$ cat src/rtl/counter_bank.sv
// -----------------------------------------------------------------------------
// counter_bank
//
// Bank of NREG = 2^BIT_ADDR counters, each BIT_DATO bits wide. It has two
// combinational read ports and one update port. The update port can do
// increment, decrement or load on the addressed entry. Inc/dec either wraps or
// saturates, as chosen by SATURATE. A clear engine sweeps the bank back to
// RST_VAL, one entry per clock.
//
// Ports
//   clk       in   rising-edge clock
//   rst       in   asynchronous, active-high reset
//   addrR0    in   read port 0 address
//   addrR1    in   read port 1 address
//   addrW     in   update address
//   op        in   00 none, 01 inc, 10 dec, 11 load datIn
//   datIn     in   load data
//   clr       in   start a clear sweep (level, honoured only when idle)
//   datOutR0  out  breg[addrR0], combinational
//   datOutR1  out  breg[addrR1], combinational
//   busy      out  high while the clear sweep runs
//   done      out  one-cycle pulse after the last sweep write
//   ovf       out  registered one-cycle flag: inc at max or dec at zero
// -----------------------------------------------------------------------------
module counter_bank #(
    parameter int BIT_ADDR = 4,
    parameter int BIT_DATO = 3,
    parameter int SATURATE = 0,
    parameter int RST_VAL  = 0
) (
    input  logic                clk,
    input  logic                rst,
    input  logic [BIT_ADDR-1:0] addrR0,
    input  logic [BIT_ADDR-1:0] addrR1,
    input  logic [BIT_ADDR-1:0] addrW,
    input  logic [1:0]          op,
    input  logic [BIT_DATO-1:0] datIn,
    input  logic                clr,
    output logic [BIT_DATO-1:0] datOutR0,
    output logic [BIT_DATO-1:0] datOutR1,
    output logic                busy,
    output logic                done,
    output logic                ovf
);

    localparam int NREG = 1 << BIT_ADDR;

    localparam logic [BIT_DATO-1:0] RST_D    = RST_VAL[BIT_DATO-1:0];
    localparam logic [BIT_DATO-1:0] DAT_MAX  = '1;
    localparam logic [BIT_DATO-1:0] DAT_ONE  = 1;
    localparam logic [BIT_ADDR-1:0] PTR_LAST = '1;
    localparam logic [BIT_ADDR-1:0] PTR_ONE  = 1;

    localparam logic [1:0] OP_NONE = 2'b00;
    localparam logic [1:0] OP_INC  = 2'b01;
    localparam logic [1:0] OP_DEC  = 2'b10;
    localparam logic [1:0] OP_LOAD = 2'b11;

    typedef enum logic {
        IDLE,
        CLEAR
    } state_t;

    state_t              state, state_nxt;
    logic [BIT_DATO-1:0] breg [NREG];
    logic [BIT_ADDR-1:0] ptr;

    logic [BIT_DATO-1:0] cur;
    logic [BIT_DATO-1:0] upd_val;
    logic                upd_en;
    logic                bound;

    // Read ports are plain muxes over the array.
    assign datOutR0 = breg[addrR0];
    assign datOutR1 = breg[addrR1];
    assign busy     = (state == CLEAR);

    // Update datapath. The boundary is found by an explicit compare against
    // max/zero, not by a carry out of the adder.
    always_comb begin
        // NOTE: every signal gets a default before the case statement. A path
        // that leaves a combinational output unassigned would infer a latch.
        cur     = breg[addrW];
        upd_val = cur;
        upd_en  = 1'b0;
        bound   = 1'b0;
        unique case (op)
            OP_INC: begin
                upd_en = 1'b1;
                if (cur == DAT_MAX) begin
                    bound   = 1'b1;
                    upd_val = (SATURATE != 0) ? cur : '0;
                end else begin
                    upd_val = cur + DAT_ONE;
                end
            end
            OP_DEC: begin
                upd_en = 1'b1;
                if (cur == '0) begin
                    bound   = 1'b1;
                    upd_val = (SATURATE != 0) ? cur : DAT_MAX;
                end else begin
                    upd_val = cur - DAT_ONE;
                end
            end
            OP_LOAD: begin
                upd_en  = 1'b1;
                upd_val = datIn;
            end
            OP_NONE: ;
            default: ;
        endcase
    end

    // Next-state logic of the sweep FSM. The terminal pointer value is
    // detected before the pointer wraps back to zero.
    always_comb begin
        state_nxt = state;
        unique case (state)
            IDLE:    if (clr) state_nxt = CLEAR;
            CLEAR:   if (ptr == PTR_LAST) state_nxt = IDLE;
            default: state_nxt = IDLE;
        endcase
    end

    // State register, counter array, sweep pointer and the flags.
    always_ff @(posedge clk or posedge rst) begin
        if (rst) begin
            // NOTE: the array sits in flops, not in a RAM macro, because the
            // design needs every entry at RST_VAL as soon as reset asserts.
            for (int i = 0; i < NREG; i++) begin
                breg[i] <= RST_D;
            end
            state <= IDLE;
            ptr   <= '0;
            done  <= 1'b0;
            ovf   <= 1'b0;
        end else begin
            // NOTE: non-blocking assignments throughout. Every register here
            // samples the values from before the edge, so an op and a sweep
            // start in the same cycle do not race.
            state <= state_nxt;
            done  <= 1'b0;
            ovf   <= 1'b0;
            unique case (state)
                IDLE: begin
                    // An op in the same cycle as clr still executes. The
                    // sweep overwrites that entry later.
                    if (upd_en) begin
                        breg[addrW] <= upd_val;
                    end
                    ovf <= bound;
                    ptr <= '0;
                end
                CLEAR: begin
                    breg[ptr] <= RST_D;
                    ptr       <= ptr + PTR_ONE;
                    if (ptr == PTR_LAST) begin
                        done <= 1'b1;
                    end
                end
                default: ;
            endcase
        end
    end

endmodule
$ cat config.mk
export PLATFORM = ihp-sg13g2
export DESIGN_NAME = counter_bank
export DESIGN_NICKNAME = d
export VERILOG_FILES = /design/src/rtl/counter_bank.sv
export SDC_FILE = /design/constraint.sdc
export NUM_CORES = 1
export LEC_CHECK = 0
export BUFFER_PORTS_ARGS = -buffer_cell sg13g2_buf_2
export CORE_MARGIN = 20
export CORE_UTILIZATION = 65
export CTS_CLUSTER_SIZE = 7
export DETAILED_ROUTE_END_ITERATION = 8
export GPL_TIMING_DRIVEN = 0
export PLACE_DENSITY = 0.91
export SYNTH_ARGS = -nofsm -noshare
export SYNTH_HDL_FRONTEND = slang
export SYNTH_SLANG_ARGS = --single-unit
$ cat constraint.sdc
create_clock -name clk -period 2.7 [get_ports clk]
set_input_delay 0 -clock clk [delete_from_list [all_inputs] [get_ports clk]]
set_output_delay 0 -clock clk [all_outputs]
set_load 0.01 [all_outputs]
==> results of run 1 <==
## metrics by stage
step	cell area (um2)	total power [uW]	worst slack, ns
global placement	6840	2120	1.07
global route	7150	2560	0.625
finish	7150	2480	0.746
floorplan	6640	1950	1.26
detailed placement	7000	2180	0.525
CTS	7150	2460	0.752
## final cells by class
type                    instances  area (um2)  share of cell area (%)
repair buffers                 45         376                    5.25
clock buffers                   9         131                    1.83
inverters                      11        59.9                   0.837
plain buffers                  28         323                    4.51
clock inverters                 1        5.44                  0.0761
multi-input cells             251        3570                    49.8
flip-flops and latches         55        2690                    37.7
## state kept, by name, summed over array words and instances, names as in the netlist
signal	count
breg	48
busy	1
done	1
ovf	1
ptr	4
## kinds of logic after synthesis
kind of cell,count (synthesis),synth area share [%]
AND/OR/NAND/NOR,125,15.8
flip-flops,55,40.6
multiplexers,47,26.4
buffers and inverters,39,5.76
XOR/XNOR,4,0.874
AO/OA/AOI/OAI,75,10.7
## worst min-delay path, stage by stage
cell and delay, ns:
buf_1 0.06, buf_1 0.14, nand3_1 0.07, a21oi_1 0.06
## final timing paths
path,end,slack (ns)
setup reg to reg,breg[14],0.75
hold / removal,ovf,0.12
setup / recovery,breg[14],0.75
min in group asynchronous,ptr[0],0.15
max in group asynchronous,breg[29],1.99
hold reg to reg,breg[11],0.33
## cells in the final DEF, fill, tap and decap left out, drive strengths merged, types with 2 or more instances in the layout
cell	instances
and2	10
nand2b	8
and3	3
or3	2
mux2	2
nand3	16
nor2	7
o21ai	57
nor2b	4
mux4	45
a21oi	12
a21o	4
buf	81
xnor2	3
dfrbpq	55
nand4	2
nor3	6
inv	12
nand2	58
or2	8
## repair_timing
action / 4_1_cts / 5_1_grt
endpoints found under the setup margin: 0 / 0
hold buffers: 1 / 0
endpoints found under the hold margin: 1 / 0
resized for setup: 0 / 0
## power by group through the flow
stage	sequential, uW	clock [uW]	combinational [uW]
after CTS	1440	296	723
after floorplan	1410	0	540
after global placement	1450	0	674
after detailed placement	1460	0	719
final	1450	296	735
after global routing	1450	323	785
## layer usage
| metal | vias up | share of wire (%) | GRT usage, % |
|---|---|---|---|
| Metal1 | 1470 | - | - |
| Metal4 | 5 | 12 | 1.05 |
| Metal3 | 235 | 41 | 14.4 |
| Metal5 | - | 0.17 | 0 |
| Metal2 | 1502 | 48 | 27.7 |
==> results.yml, run 1 <==
die:
  die_w_um: 141
  die-area_um2: 19900
  nWellTaps: 0
  fp.dieH_um: 141
  rows: 26
  initial_core_util_pct: 67.1
  coreArea_um2: 9910
  num_io_pins: 29
power:
  swShare_pct: 27.0
  pwr-share-clk_pct: 11.9
  internal-power_uw: 1810
  p_comb_share_pct: 29.7
  p_sw_uw: 670
  p_per_area_nw_per_um2: 346
  power_leakage_uw: 0.213
  p_seq_share_pct: 58.4
  ir_worst_vdd_mv: 5.39
routing:
  first_iter_violations: 339
  wl_metal2_um: 7090
  vias: 3212
  vias_per_cell: 8.03
  routed_wl_um: 14900
  wl_metal4_um: 1730
  wl_metal3_um: 6080
  antenna_left: 0
  drt_first_pass_iters: 4
  wl_per_cell_um: 37.3
  drc: 0
sta:
  holdWs_ns: 0.122
  skew_ns: 0.00599
  finalCritPeriodShare_pct: 72.4
  rsz0062_at_grt: "false"
  slew_headroom_pct: 81.0
  hold_viol_final: 0
  drv_slew: 0
  clock.fmax_mhz: 512
  drv_fanout: 0
  fin_setup_tns_ns: 0
  worstMarginPinSlew_ns: 0.477
  setup_viol: 0
  min_period_ns: 1.95
yosys:
  syn_avg_cell_area_um2: 19.3
  yosysTopAreaCell: "dfrbpq_1"
  ys_ff_latch: 55
  synth_top_area_share_pct: 40.6
  syn_inst: 345
  synthTopCellsByArea: "dfrbpq_1 41%, mux4_1 26%, o21ai_1 7.8%"
  yosysWarningCount: 1
  synthesis.area_um2: 6640
  synth.most_common_cell: "nand2_1"
  synthFlopType: "dfrbpq_1"
  synth_nets: 365
  synthTopCellsByCount: "58 x nand2_1, 57 x o21ai_1, 55 x dfrbpq_1"
  ys_types: 30
  ys_seq_area_share_pct: 40.6
layout:
  diodes: 0
  fin_nets: 421
  final_cells: 400
  layout-drive-gt1-share_pct: 10.0
  final_util_pct: 72.2
  fill_cells: 433
  syn2layout_area_growth_pct: 7.70
critical_path:
  slowest_delay_ns: 0.27
  worstReg2RegStart: "breg[12]"
  crit_fanout: 8
  arrival_ns: 2.06
  cp_num_buf_inv: 3
  cp_top_family: "multiplexers"
  endpoint_kind: "flop"
  path_cells: "mux4_1 > mux4_1 > or3_1 > xnor2_1 > a221oi_1 > buf_4 > buf_16 > buf_1 > o21ai_1"
  critical_path.slowest_cell: "mux4_1"
  critPathKind: "flop to flop"
  worst_path_most_repeated_cell: "mux4_1"
  cp.depth: 9
  crit_path_start_kind: "flop"
  crit_start: "breg[12]"
  required_ns: 2.81
  reg2reg_depth: 9
clocking:
  cts_inserted_buffers: 9
  cts_sinks: 55
  clockBufferDepth: 2
  insertion_delay_ns: 0.24
  post-cts-setup-buffer-count: 0
  cts_tree: "done"
  cts_max_level: 3
  clk_pin_slew_worst_paths_ns: 0.05
  cts_root_buffer: "buf_4"
placement:
  place_inst: 389
  portBuffers: 22
  place_congestion: 0.481
  dp_hpwl_um: 12100
global_routing:
  grt_overflow: 0
  antenna_found_initial: 0
  track_usage_pct: 10.3
  grt_pass1_wl_um: 22400
  grt_max_degree: 9
  grt_pass1_vias: 3053
min_path:
  hp-start: "op[0]"
  hold_depth: 4
  holdCritPathClass: "primary input to flop"
run:
  drv_cap: 0
outcome:
  status: "completed"
(Power assumes the default switching activity.)
==> run 2, diff against run 1 <==
ABC_AREA = 1   (was unset)
CORE_UTILIZATION = 62   (was 65)
PLACE_DENSITY = 0.86   (was 0.91)
clock period = 1.9 ns   (was 2.7 ns; I/O delays follow)
==> results.yml, run 2 <==
routing:
  vias: 5062
  drt_first_pass_iters: 5
  drc: 0
  wl_metal2_um: 8500
  routed_wl_um: 20300
  antenna_left: 0
  wl_per_cell_um: 26.7
  wl_metal3_um: 8850
  wl_metal4_um: 2850
  first_iter_violations: 531
  vias_per_cell: 6.67
yosys:
  synth.most_common_cell: "nand2_1"
  ys_seq_area_share_pct: 33.4
  ys_types: 26
  synth_top_area_share_pct: 33.4
  ys_ff_latch: 55
  synthesis.area_um2: 8060
  synthTopCellsByCount: "153 x nand2_1, 75 x inv_1, 67 x nor2_1"
  yosysWarningCount: 1
  syn_inst: 682
  synthFlopType: "dfrbpq_1"
  syn_avg_cell_area_um2: 11.8
  synth_nets: 702
  yosysTopAreaCell: "dfrbpq_1"
  synthTopCellsByArea: "dfrbpq_1 33%, nand2_1 14%, nand2_2 8.5%"
sta:
  min_period_ns: 1.77
  drv_fanout: 0
  hold_viol_final: 0
  setup_viol: 0
  finalCritPeriodShare_pct: 93.4
  drv_slew: 0
  clock.fmax_mhz: 564
  slew_headroom_pct: 88.1
  skew_ns: 0.0111
  rsz0062_at_grt: "false"
  worstMarginPinSlew_ns: 0.299
critical_path:
  worstReg2RegStart: "busy"
  arrival_ns: 1.91
  critical_path.slowest_cell: "buf_1"
  reg2reg_depth: 10
  critPathKind: "primary input to flop"
  crit_fanout: 8
  endpoint_kind: "flop"
  slowest_delay_ns: 0.20
  r2r-end: "breg[40]"
  crit_path_start_kind: "primary input"
  path_cells: "buf_16 > buf_2 > inv_16 > buf_1 > nor2_2 > buf_1 > nand2_1 > nand2_1 > nor2_1 > nor2_2 > nor2_2 > nand2_2 > nand2_2 > nand2_2 > nand2_1 > nand3_1 > buf_8 > buf_16 > buf_2 > nand2_1 > nand2_2"
  reg2reg_slack_ns: 0.22
  required_ns: 2.03
min_path:
  hp-start: "op[1]"
  hold_depth: 4
  holdCritPathClass: "primary input to flop"
  whs_endpoint: "ovf"
die:
  fp.dieH_um: 154
  num_io_pins: 29
  rows: 29
  die_w_um: 154
  initial_core_util_pct: 64.6
  die-area_um2: 23700
  coreArea_um2: 12500
  nWellTaps: 0
layout:
  final_cells: 759
  diodes: 0
  mostFrequentLayoutCells: "153 x nand2_1, 76 x inv_1, 67 x nor2_1"
  final_common_cell: "nand2_1"
  largest_register: "breg"
  layout-drive-gt1-share_pct: 18.2
  syn2layout_area_growth_pct: 8.44
  fin_nets: 780
  top_regs: "breg (48), ptr (4)"
  fill_cells: 643
  largest_reg_flops: 48
clocking:
  cts_sinks: 55
  insertion_delay_ns: 0.25
  cts_tree: "done"
  cts_root_buffer: "buf_4"
  clockBufferDepth: 2
  cts_inserted_buffers: 9
  clk_pin_slew_worst_paths_ns: 0.05
  cts_max_level: 3
global_routing:
  grt_max_degree: 9
  track_usage_pct: 11.5
  grt_pass1_wl_um: 31100
  grt_pass1_vias: 4682
  grt_overflow: 0
  antenna_found_initial: 0
placement:
  place_congestion: 0.559
  dp_hpwl_um: 16500
  place_inst: 746
  portBuffers: 24
power:
  power_leakage_uw: 0.275
  ir_worst_vdd_mv: 6.82
  power.total_uw: 3760
  p_per_area_nw_per_um2: 430
outcome:
  status: "completed"
run:
  drv_cap: 0
-- run 2: logic make-up after synthesis --
logic type | synth area share, %
AND/OR/NAND/NOR | 41.9
AO/OA/AOI/OAI | 13.8
buffers and inverters | 10.8
flip-flops | 33.4
-- run 2: layout make-up --
cell class | count | area, um2 | share of cell area, %
Buffer | 30 | 410 | 4.69
Clock buffer | 9 | 131 | 1.49
Clock inverter | 1 | 5.44 | 0.0623
Inverter | 78 | 461 | 5.27
Multi-Input combinational cell | 519 | 4490 | 51.4
Sequential cell | 55 | 2690 | 30.8
Timing Repair Buffer | 67 | 544 | 6.23
-- run 2: critical path, delay by kind of cell --
kind | cells | cell delay (ns)
buffers and inverters | 8 | 1.00
AND/OR/NAND/NOR | 13 | 0.91
-- run 2: report_power, final --
group	total (uW)	switching, uW	internal (uW)
combinational	1240	820	418
sequential	2090	185	1900
clock	433	256	177
-- run 2: per-stage QoR --
step                setup slack (ns)  utilization, %  hold WS, ns  cell area [um2]  setup TNS (ns)
floorplan                      0.729               -       0.0690             8060               0
global placement               0.318            66.4        0.172             8280               0
detailed placement            -0.376            68.7        0.186             8570           -7.25
CTS                          0.00553            69.9       0.0344             8720               0
global route                  0.0138            70.1       0.0457             8740               0
finish                         0.126            70.1       0.0507             8740               0
-- run 2: timing repair --
| action | 4_1_cts | 5_1_grt |
|---|---|---|
| hold buffers | 1 | 0 |
| gates resized for setup | 1 | 2 |
| endpoints found under the hold margin | 1 | 0 |
| gates cloned | 0 | 0 |
| endpoints found under the setup margin | 16 | 16 |
| pin swaps | 0 | 0 |
| setup buffers | 0 | 2 |
-- run 2: worst max-delay path by stage --
stage | start | end | slack, ns | depth (start not counted)
2_1_floorplan | rst | breg[0] | 0.73 | 1
3_3_place_gp | rst | breg[12] | 0.32 | 2
3_5_place_dp | addrW[0] | breg[20] | -0.38 | 20
4_1_cts | addrW[0] | breg[20] | 0.006 | 20
5_1_grt | addrW[0] | breg[19] | 0.01 | 20
6_report | addrW[0] | breg[19] | 0.13 | 21
-- run 2: routing by layer --
layer,global-route usage (%),share of wire [%],vias up
Metal4,1.67,14,18
Metal3,17.4,44,422
Metal5,0,0.43,-
Metal1,-,-,2371
Metal2,28.6,42,2251
